### src/rtl/branch_ctrl.sv
// branch_ctrl: resolves EX-stage branches/jumps, owns the fetch PC and drives the IF/ID flush window.
// Rev 1.0
`default_nettype none

module branch_ctrl #(
  parameter logic [31:0] RESET_PC     = 32'h0000_0000,
  parameter int          FLUSH_CYCLES = 2
) (
  input  logic        clk_i,
  input  logic        rst_ni,
  input  logic        stall_i,
  input  logic        br_valid_i,
  input  logic        jump_i,
  input  logic [2:0]  funct3_i,
  input  logic        br_less_i,
  input  logic        br_equal_i,
  input  logic [31:0] target_i,
  output logic        br_unsign_o,
  output logic [31:0] pc_o,
  output logic        flush_o,
  output logic        taken_o,
  output logic        illegal_o,
  output logic [15:0] br_cnt_o,
  output logic [15:0] taken_cnt_o
);

  typedef enum logic {
    RUN   = 1'b0,
    FLUSH = 1'b1
  } state_t;

  localparam logic [2:0] FLUSH_LOAD = 3'(FLUSH_CYCLES);

  state_t     state;
  logic [2:0] flush_cnt;
  logic       take_cond;
  logic       funct_ok;
  logic       resolve;

  // funct3 010/011 are reserved encodings and never redirect
  always_comb begin
    take_cond = 1'b0;
    case (funct3_i)
      3'b000:          take_cond = br_equal_i;
      3'b001:          take_cond = !br_equal_i;
      3'b100, 3'b110:  take_cond = br_less_i;
      3'b101, 3'b111:  take_cond = !br_less_i;
      default:         take_cond = 1'b0;
    endcase
  end

  assign funct_ok    = (funct3_i[2:1] != 2'b01);
  assign br_unsign_o = funct3_i[1];
  assign resolve     = (state == RUN) && !stall_i && (jump_i || (br_valid_i && take_cond));
  assign flush_o     = (state == FLUSH);

  always_ff @(posedge clk_i or negedge rst_ni) begin
    if (!rst_ni) begin
      state       <= RUN;
      flush_cnt   <= 3'd0;
      pc_o        <= RESET_PC;
      taken_o     <= 1'b0;
      illegal_o   <= 1'b0;
      br_cnt_o    <= 16'h0000;
      taken_cnt_o <= 16'h0000;
    end else begin
      taken_o   <= 1'b0;
      illegal_o <= 1'b0;
      if (!stall_i) begin
        case (state)
          RUN: begin
            // a branch is counted even when a simultaneous jump wins the redirect
            if (br_valid_i && funct_ok && (br_cnt_o != 16'hFFFF))
              br_cnt_o <= br_cnt_o + 16'd1;
            if (br_valid_i && !funct_ok)
              illegal_o <= 1'b1;
            if (resolve) begin
              pc_o      <= {target_i[31:2], 2'b00};
              taken_o   <= 1'b1;
              state     <= FLUSH;
              flush_cnt <= FLUSH_LOAD;
              if (taken_cnt_o != 16'hFFFF)
                taken_cnt_o <= taken_cnt_o + 16'd1;
            end else begin
              pc_o <= pc_o + 32'd4;
            end
          end
          FLUSH: begin
            pc_o      <= pc_o + 32'd4;
            flush_cnt <= flush_cnt - 3'd1;
            if (flush_cnt == 3'd1)
              state <= RUN;
          end
          default: state <= RUN;
        endcase
      end
    end
  end

endmodule

`default_nettype wire

### config.mk
export PLATFORM = asap7
export DESIGN_NAME = branch_ctrl
export DESIGN_NICKNAME = d
export VERILOG_FILES = /design/src/rtl/branch_ctrl.sv
export SDC_FILE = /design/constraint.sdc
export NUM_CORES = 1
export LEC_CHECK = 0
export BUFFER_PORTS_ARGS = -buffer_cell BUFx2_ASAP7_75t_R
export CORE_ASPECT_RATIO = 2
export CORE_MARGIN = 2
export CORE_UTILIZATION = 55
export CORNER = WC
export DETAILED_ROUTE_END_ITERATION = 6
export PLACE_DENSITY = 0.82
export SYNTH_ARGS = -nofsm -noshare
export SYNTH_HDL_FRONTEND = slang
export SYNTH_SLANG_ARGS = --single-unit
### constraint.sdc
# times in ps, capacitances in fF
create_clock -name clk_i -period 640 [get_ports clk_i]
set_input_delay 96 -clock clk_i [delete_from_list [all_inputs] [get_ports clk_i]]
set_output_delay 96 -clock clk_i [all_outputs]
set_load 1 [all_outputs]
==> results of run 1 <==
-- power by group --
group          internal (mW)  switching (mW)
Sequential             0.133          0.0379
Combinational         0.0816          0.0713
Clock                 0.0479          0.0343
-- area by class of cell --
| cell class | count | area share (%) |
|---|---|---|
| multi-input cells | 252 | 38.0 |
| flip-flops and latches | 68 | 35.2 |
| repair buffers | 110 | 11.1 |
| inverters | 72 | 4.35 |
| well taps | 106 | 4.23 |
| tie cells | 70 | 4.19 |
| clock buffers | 15 | 2.81 |
| clock inverters | 1 | 0.120 |
-- sequential cells by signal, summed over array words and instances (netlist names) --
name / flops
illegal_o: 1
flush_cnt: 3
taken_o: 1
taken_cnt_o: 16
pc_o: 30
flush_o: 1
br_cnt_o: 16
-- cell families after synthesis --
logic type / count (synthesis) / share of synthesized area (%)
buf+inv: 91 / 8.25
flops: 68 / 44.1
other cells: 2 / 0.150
simple gates: 130 / 21.2
compound gates: 99 / 19.8
xor+xnor: 23 / 6.43
-- critical path, stage by stage (launching register included) --
cell	delay (ps)
DFFASRHQNx1	124
OR5x1	99
OR3x1	72
OR5x1	82
NAND2x1	84
OR5x1	71
XNOR2x2	35
-- layer usage --
metal  share of wire, %  vias up  GRT usage (%)
M1                    -     1678              -
M2                   28     2481           13.6
M3                   53      270           17.3
M4                   11       78           4.07
M5                  6.8        0           3.66
M6                    0        0              0
M7                    0        -              0
-- placed cells by master (no fill, tap or decap), drive strengths merged, types with 10 or more instances in the layout --
master / count
TIEHI: 68
OA21: 14
OR3: 30
BUF: 125
XNOR2: 23
OAI21: 26
OR4: 24
AOI22: 15
OR5: 13
AND2: 10
DFFASRHQN: 68
INV: 73
OR2: 32
AO21: 24
-- worst paths after layout --
kind | to | slack (ps) | cells after the start
max | taken_cnt_o[4] | 44 | 6
min reg2reg | taken_cnt_o[15] | 90 | 1
min | pc_o[31] | 32 | 3
max in group asynchronous | taken_cnt_o[7] | 431 | 2
max reg2reg | taken_cnt_o[4] | 44 | 6
min in group asynchronous | taken_o | 36 | 1
-- metrics by stage --
| stage | util (%) | worst slack [ps] | hold slack [ps] | total power, mW | instances |
|---|---|---|---|---|---|
| 3_5_place_dp | 68.6 | 46.9 | 88.1 | 0.328 | 678 |
| 4_1_cts | 70.6 | 44.8 | 30.2 | 0.409 | 694 |
| 3_3_place_gp | 68.6 | 53.4 | 87.2 | 0.325 | 678 |
| 6_report | 70.6 | 44.2 | 31.6 | 0.407 | 694 |
| 5_1_grt | 70.6 | 29.0 | 25.6 | 0.424 | 694 |
| 2_1_floorplan | - | 112 | 67.8 | 0.276 | 481 |
==> run summary, run 1 <==
Status: complete, no violations
Routed len/inst: 1.95 um
FF+latch count, synth: 68
Top post-synthesis cells by area: DFFASRHQNx1, INVx1, OAI21x1, XNOR2x2, OR2x2
Synth unique cells: 35
M2 Wirelength: 386 um
Die W: 11.3 um
Syn_area_per_cell: 0.142 sq um
Hold Startpoint: target_i[31]
Detail Route Antenna Nets: 0
Fmax achieved: 1680 MHz
Layout fillers: 570
Power Dens Cells: 5560 nW/um^2
Peak VDD IR: 0.00155 V
Synth cell count leaders: INVx1, DFFASRHQNx1, OR2x2
Post-CTS Setup Repair Bufs: 0
Crit path launch: taken_cnt_o[1]
Final wirelength: 1360 um
I/O pins: 110
P&R area growth vs syn: 25.1%
Routability cong.: 0.589
DR iter-0 viols: 134
Site Rows: 53
Final Hold Fails: 0
Syn Inst Count: 413
Worst r2r src: taken_cnt_o[1]
PostCTS Resize Cnt: 0
Unrepaired setup endpoints after global routing: no
Global-route wire length before repair: 2170 um
Post-route cell area: 73.1 sq um
Initial core utilization: 56.5%
Crit path max fanout: 14
Antenna cells: 0
CP arrival: 660 ps
Largest net degree at the start of global routing: 60
CP Launch Type: flip-flop
Post-synthesis sequential area ratio: 44.1%
Top-count cell post-synth: INVx1
Area share of the largest cell type after synthesis: 44.1%
Slew margin rel.: 21.8%
Vias: 4507
Die H: 18.6 um
Critical path class: reg -> reg
CTS HTree Levels: 3
Post-DP HPWL: 1050 um
Final setup vio count: 0
Register Area: 25.8 sq um
Clock Tree Root: BUFx4
Via density per instance: 6.49
Synth Flop Type: DFFASRHQNx1
Total grt overflow: 0
Tot GR Track Use: 7.94%
TNS Setup: 0 ps
Worst skew pair latency: 91 ps
Post-DP Area: 71.0 sq um
Number of CTS-inserted buffers: 9
IO buf count: 105
Routed M4 length: 155 um
Core footprint: 104 sq um
Hold-fix buffers at CTS: 0
Die area: 210 sq um
Mapped Area: 58.5 sq um
Clock-pin slew on the worst setup and hold paths: 36 ps
Share of cells above drive strength 1: 37.4%
CTS tree: built
Worst hold path class: in -> reg
Setup crit end kind: flip-flop
Leak: 753 nW
Maximum clock path buffer count: 2
Tmin final: 596 ps
Req. time, crit path: 704 ps
# DRC: 0
Maxcap violations: 0
Max Transition Viols Final: 0
Number of global-route vias before repair: 4420
Slew of the pin with the lowest slew margin: 250 ps
Final period util: 93.1%
CTS Sinks: 68
1st-pass router iterations: 4
Syn. warnings: 1
Asr flop ratio synth: 100%
Area leader, netlist: DFFASRHQNx1
Final net count: 625
Footprint of the multi-input gates: 27.8 sq um
Layout Skew: 6.97 ps
M3 Wirelength: 721 um
No activity file was read; power rests on OpenSTA's default activity.
==> run 2: changes to the inputs <==
==> config.mk (replaced) <==
export PLATFORM = asap7
export DESIGN_NAME = branch_ctrl
export DESIGN_NICKNAME = d
export VERILOG_FILES = /design/src/rtl/branch_ctrl.sv
export SDC_FILE = /design/constraint.sdc
export NUM_CORES = 1
export LEC_CHECK = 0
export CORE_ASPECT_RATIO = 2
export CORE_UTILIZATION = 63
export CORNER = WC
export DETAILED_ROUTE_END_ITERATION = 6
export DONT_BUFFER_PORTS = 1
export GPL_TIMING_DRIVEN = 0
export PLACE_DENSITY = 0.81
export SYNTH_ARGS = -nofsm -noshare
export SYNTH_HDL_FRONTEND = slang
export SYNTH_SLANG_ARGS = --single-unit
==> run 2 against run 1 <==
  * Cell area down 8.9%
  * Critical endpoint is now taken_cnt_o[13]
  * Maximum frequency up 4.1%
  * Combinational power down 18%
  * Sequential power about the same
  * Critical path depth up 1
  * Clock-buffer cell count down 3
  * Final cell count down 13%
  * Sequential share of layout area up 3.5 points
  * Core utilization up 2.4 points
  * Global-route usage up 3.0 points
  * Clock power down 12%
  * First-iteration DRC count down 27%
==> run summary, run 2 (same netlist as run 1, synthesis figures left out) <==
Maximum clock path buffer count: 2 (unchanged)
CP dominant cell by count: OR5x1
WHS Path Cells: 2 (-1)
Worst skew pair latency: 92 ps (about the same)
Post-DP Area: 64.4 sq um (-9.3%)
CP arrival: 633 ps (-27 ps)
P&R area growth vs syn: 13.9%
Max FFs per register: 30 (unchanged)
TNS Setup: 0 ps (unchanged)
CTS HTree Levels: 3 (unchanged)
Fmax achieved: 1750 MHz (+4.1%)
Vias: 4125 (-8.5%)
Internal power: 0.229 mW (-13%)
Initial core utilization: 64.2% (+7.7 points)
Fin util: 73.1% (+2.4 points)
Footprint of the multi-input gates: 27.8 sq um (unchanged)
Power share of the clock group: 19.8% (-0.4 points)
Slowest stage delay, CP: 125 ps (about the same)
Sw power: 0.138 mW (-3.7%)
Slew margin rel.: 59.1% (+37 points)
Detail Route Antenna Nets: 0 (unchanged)
Register Area: 25.8 sq um (unchanged)
DR iter-0 viols: 98 (-27%)
CP Launch Type: flip-flop
Largest net degree at the start of global routing: 69 (+15%)
Via density per instance: 6.86 (+5.7%)
Worst hold path class: in -> reg
FF-to-FF path depth: 7 (+1)
Leak: 649 nW (-14%)
Final WS setup: 67.8 ps (+23.6 ps)
Site Rows: 50 (-5.7%)
Routed len/inst: 1.99 um (+2.1%)
Final period util: 89.4% (-3.7 points)
Post-route cell area: 66.6 sq um (-8.9%)
Tmin final: 572 ps (-23.6 ps)
Die area: 138 sq um (-34%)
CTS tree: built
CTS Sinks: 68 (unchanged)
Critical path's slowest cell: DFFASRHQNx1
Global-route wire length before repair: 1890 um (-13%)
Seq pwr share: 46.3% (+4.2 points)
Crit path max fanout: 10 (-4)
Critical path class: reg -> reg
Worst slack, placed: 73.1 ps (+26.2 ps)
Post-CTS Setup Repair Bufs: 0 (unchanged)
Crit-path cells: OR5x1 -> OR3x1 -> OR5x1 -> NAND2x1 -> BUFx6f -> OR3x2 -> XNOR2x1
Slew of the pin with the lowest slew margin: 131 ps (-119 ps)
Combinational power share: 33.9% (-3.8 points)
1st-pass router iterations: 4 (unchanged)
# DRC: 0 (unchanged)
Critical path's top delay family: simple AND/OR/NAND/NOR gates
Commonest non-fill, non-tap cell in the layout: INVx1
Antenna cells: 0 (unchanged)
Unrepaired setup endpoints after global routing: no
Total grt overflow: 0 (unchanged)
Max Transition Viols Final: 0 (unchanged)
Routability cong.: 0.536 (-8.9%)
Die W: 8.81 um (-22%)
Final wirelength: 1200 um (-12%)
Tot GR Track Use: 10.9% (+3.0 points)
I/O pins: 110 (unchanged)
Final net count: 538 (-14%)
Power Dens Cells: 5520 nW/um^2 (-0.81%)
Layout Skew: 6.84 ps (-0.133 ps)
Hold Path End: pc_o[8]
Layout fillers: 505 (-11%)
Worst r2r src: taken_cnt_o[1]
IO buf count: 0 (-100%)
Hold-fix buffers at CTS: 2 (+2)
Core footprint: 91.1 sq um (-12%)
Largest regs: pc_o (30), br_cnt_o (16), taken_cnt_o (16)
Clock Tree Root: BUFx4
Share of cells above drive strength 1: 26.3% (-11 points)
Number of global-route vias before repair: 3838 (-13%)
Post-DP HPWL: 922 um (-12%)
Biggest register: pc_o
Switching share of total power: 37.6% (+2.3 points)
R2R Setup Slk: 68 ps (+24 ps)
Number of CTS-inserted buffers: 9 (unchanged)
Most frequent cells in the layout: INVx1, DFFASRHQNx1, TIEHIx1
Hold Startpoint: target_i[8]
CP bufs+invs: 1 (+1)
Die H: 15.6 um (-16%)
Setup crit end kind: flip-flop
Final Hold Fails: 0 (unchanged)
Final setup vio count: 0 (unchanged)
Peak VDD IR: 0.00157 V (+1.5%)
Maxcap violations: 0 (unchanged)
Status: complete, no violations
Clock-pin slew on the worst setup and hold paths: 35 ps (about the same)
R2r endpoint: taken_cnt_o[13]
Req. time, crit path: 701 ps (-3 ps)
[run 2: worst max-delay path by stage]
stage / startpoint / cells past startpoint / slack, ps / to
2_1_floorplan: taken_cnt_o[1] / 7 / 112 / taken_cnt_o[3]
3_3_place_gp: taken_cnt_o[1] / 7 / 81 / taken_cnt_o[3]
3_5_place_dp: taken_cnt_o[0] / 7 / 73 / taken_cnt_o[3]
4_1_cts: taken_cnt_o[0] / 7 / 74 / taken_cnt_o[13]
5_1_grt: taken_cnt_o[1] / 7 / 57 / taken_cnt_o[9]
6_report: taken_cnt_o[1] / 7 / 68 / taken_cnt_o[13]
[run 2: worst register-to-register path: stages (launching register included)]
cell,delay (ps)
DFFASRHQNx1,125
OR5x1,101
OR3x1,74
OR5x1,83
NAND2x1,44
BUFx6f,48
OR3x2,34
XNOR2x1,32
[run 2: power groups by stage]
stage               logic, mW  clock network [mW]  registers [mW]
detailed placement      0.123                   0           0.172
finish                  0.125              0.0727           0.170
floorplan               0.109                   0           0.166
global route            0.132              0.0763           0.173
CTS                     0.125              0.0730           0.170
global placement        0.121                   0           0.171
[run 2: cell type report]
cell class	instances	area share, %
multi-input cells	252	41.7
flip-flops and latches	68	38.7
inverters	72	4.75
tie cells	70	4.60
well taps	100	4.38
plain buffers	19	2.50
clock buffers	12	2.21
repair buffers	4	0.591
clock inverters	4	0.547
[run 2: layer usage]
| metal | track usage (%) | wire length, um |
|---|---|---|
| M7 | 0 | 0 |
| M6 | 0 | 0 |
| M5 | 4.70 | 69 |
| M4 | 4.57 | 157 |
| M3 | 21.5 | 585 |
| M2 | 23.3 | 386 |
[run 2: per-stage QoR]
step	power [mW]	hold slack, ps	cells
finish	0.368	3.97	601
global route	0.382	0.278	601
CTS	0.368	2.85	599
detailed placement	0.295	69.1	581
global placement	0.292	69.3	581
floorplan	0.276	67.8	481
==> run 3: changes to the inputs <==
--- a/config.mk
+++ b/config.mk
@@ -6,11 +6,13 @@
 export NUM_CORES = 1
 export LEC_CHECK = 0
 export CORE_ASPECT_RATIO = 2
+export CORE_MARGIN = 2.5
 export CORE_UTILIZATION = 63
 export CORNER = WC
 export DETAILED_ROUTE_END_ITERATION = 6
 export DONT_BUFFER_PORTS = 1
 export GPL_TIMING_DRIVEN = 0
+export MAX_ROUTING_LAYER = M5
 export PLACE_DENSITY = 0.81
 export SYNTH_ARGS = -nofsm -noshare
 export SYNTH_HDL_FRONTEND = slang
==> run 3 against run 2 <==
  * Global-route usage is 0.63 points lower
  * Setup slack worse by 4.0 ps
  * Hold slack better by 0.89 ps
  * Core utilization is 1.3 points higher
  * Maximum frequency is 0.69% lower
  * First-iteration DRC count is 71% higher
  * Register-to-register slack worse by 4 ps
  * Critical path type unchanged
  * Largest power group unchanged
==> run summary, run 3 (same netlist as run 1, synthesis figures left out) <==
Status: complete, no violations
Max FFs per register: 30 (unchanged)
Commonest non-fill, non-tap cell in the layout: INVx1
CTS Sinks: 68 (unchanged)
Number of global-route vias before repair: 3971 (+3.5%)
Biggest register: pc_o
Crit-path cells: OR5x1 -> OR3x1 -> OR5x1 -> NAND2x1 -> BUFx6f -> OR4x1 -> XNOR2x1
Post-DP HPWL: 1140 um (+24%)
Die H: 18.6 um (+19%)
Hold Startpoint: target_i[5]
Largest net degree at the start of global routing: 69 (unchanged)
Max Transition Viols Final: 0 (unchanged)
P&R area growth vs syn: 13.7%
TNS Setup: 0 ps (unchanged)
Fmax achieved: 1740 MHz (-0.69%)
Crit path max fanout: 10 (unchanged)
CP arrival: 636 ps (+3 ps)
Final wirelength: 1440 um (+20%)
Final setup vio count: 0 (unchanged)
Crit path launch: taken_cnt_o[1]
Total grt overflow: 0 (unchanged)
Clock-pin slew on the worst setup and hold paths: 33 ps (-2 ps)
CP bufs+invs: 1 (unchanged)
M3 Wirelength: 728 um (+24%)
Setup crit end kind: flip-flop
Core footprint: 89.3 sq um (-2.0%)
Leak: 647 nW (-0.22%)
Worst hold path class: in -> reg
Final WS setup: 63.9 ps (-3.96 ps)
R2r endpoint: taken_cnt_o[3]
Tot GR Track Use: 10.3% (-0.63 points)
CTS tree: built
Global-route wire length before repair: 2160 um (+14%)
Routed len/inst: 2.40 um (+20%)
R2R Setup Slk: 64 ps (-4 ps)
Largest regs: pc_o (30), br_cnt_o (16), taken_cnt_o (16)
Layout Skew: 6.28 ps (-0.564 ps)
Critical path class: reg -> reg
Worst r2r src: taken_cnt_o[1]
CP Launch Type: flip-flop
Power Dens Cells: 5560 nW/um^2 (+0.72%)
Vias: 4266 (+3.4%)
M2 Wirelength: 388 um (+0.52%)
Peak VDD IR: 0.00141 V (-10%)
Clock Tree Root: BUFx4
Number of CTS-inserted buffers: 9 (unchanged)
Site Rows: 49 (-2.0%)
Hold Path End: pc_o[5]
Req. time, crit path: 700 ps (about the same)
Final period util: 90.0% (+0.62 points)
Maximum clock path buffer count: 2 (unchanged)
1st-pass router iterations: 4 (unchanged)
IO buf count: 0 (unchanged)
Maxcap violations: 0 (unchanged)
Unrepaired setup endpoints after global routing: no
Slowest stage delay, CP: 125 ps (about the same)
Initial core utilization: 65.5% (+1.3 points)
Worst skew pair latency: 92 ps (about the same)
Via density per instance: 7.13 (+3.9%)
Final net count: 537 (-0.19%)
CTS HTree Levels: 3 (unchanged)
Die area: 220 sq um (+60%)
WHS Path Cells: 2 (unchanged)
Routability cong.: 0.636 (+19%)
Critical path's top delay family: simple AND/OR/NAND/NOR gates
Routed M4 length: 203 um (+29%)
Slew of the pin with the lowest slew margin: 141 ps (+9.90 ps)
Most frequent cells in the layout: INVx1, DFFASRHQNx1, TIEHIx1
I/O pins: 110 (unchanged)
Worst slack, placed: 68.7 ps (-4.36 ps)
DR iter-0 viols: 168 (+71%)
Antenna cells: 0 (unchanged)
FF-to-FF path depth: 7 (unchanged)
Critical path's slowest cell: DFFASRHQNx1
Detail Route Antenna Nets: 0 (unchanged)
Register Area: 25.8 sq um (unchanged)
Fin util: 74.4% (+1.3 points)
CP dominant cell by count: OR5x1
Tmin final: 576 ps (+3.96 ps)
Slew margin rel.: 56.0% (-3.1 points)
Final Hold Fails: 0 (unchanged)
Footprint of the multi-input gates: 27.8 sq um (unchanged)
Die W: 11.8 um (+34%)
Layout fillers: 472 (-6.5%)
# DRC: 0 (unchanged)
Share of cells above drive strength 1: 26.2% (-0.15 points)
[run 3: layout make-up]
cell class	instances	share of cell area [%]
plain buffers	19	2.50
clock inverters	3	0.329
tie cells	70	4.61
inverters	72	4.76
multi-input cells	252	41.8
flip-flops and latches	68	38.8
clock buffers	13	2.43
well taps	98	4.30
repair buffers	3	0.483
[run 3: where the power goes]
| group | switching (mW) | internal, mW | total, mW |
|---|---|---|---|
| Sequential | 0.0378 | 0.133 | 0.171 |
| Combinational | 0.0665 | 0.0598 | 0.127 |
| Clock | 0.0340 | 0.0376 | 0.0716 |
[run 3: how the worst max path moves through the flow]
stage | endpoint | slack, ps | cells past startpoint
2_1_floorplan | taken_cnt_o[3] | 112 | 7
3_3_place_gp | taken_cnt_o[3] | 79 | 7
3_5_place_dp | taken_cnt_o[3] | 69 | 7
4_1_cts | taken_cnt_o[3] | 65 | 7
5_1_grt | taken_cnt_o[3] | 45 | 7
6_report | taken_cnt_o[3] | 64 | 7
[run 3: metrics by stage]
step	hold WS (ps)	power (mW)	instance area, sq um	instances
finish	4.87	0.370	66.5	598
global route	0.389	0.385	66.5	598
CTS	2.94	0.371	66.4	597
detailed placement	70.7	0.299	64.3	579
global placement	70.6	0.296	64.3	579
floorplan	67.8	0.276	61.5	481
[run 3: per-layer routing]
| metal | global-route usage, % | vias to the layer above | part of all wire (%) |
|---|---|---|---|
| M5 | 4.24 | 0 | 8.1 |
| M2 | 13.5 | 2340 | 27 |
| M7 | - | - | 0 |
| M1 | - | 1504 | - |
| M6 | - | 0 | 0 |
| M4 | 4.38 | 68 | 14 |
| M3 | 16.6 | 354 | 51 |
[run 3: timing repair]
item                      4_1_cts  5_1_grt
hold endpoints to repair       69        1
hold buffers                    2        1
setup buffers                   0        0
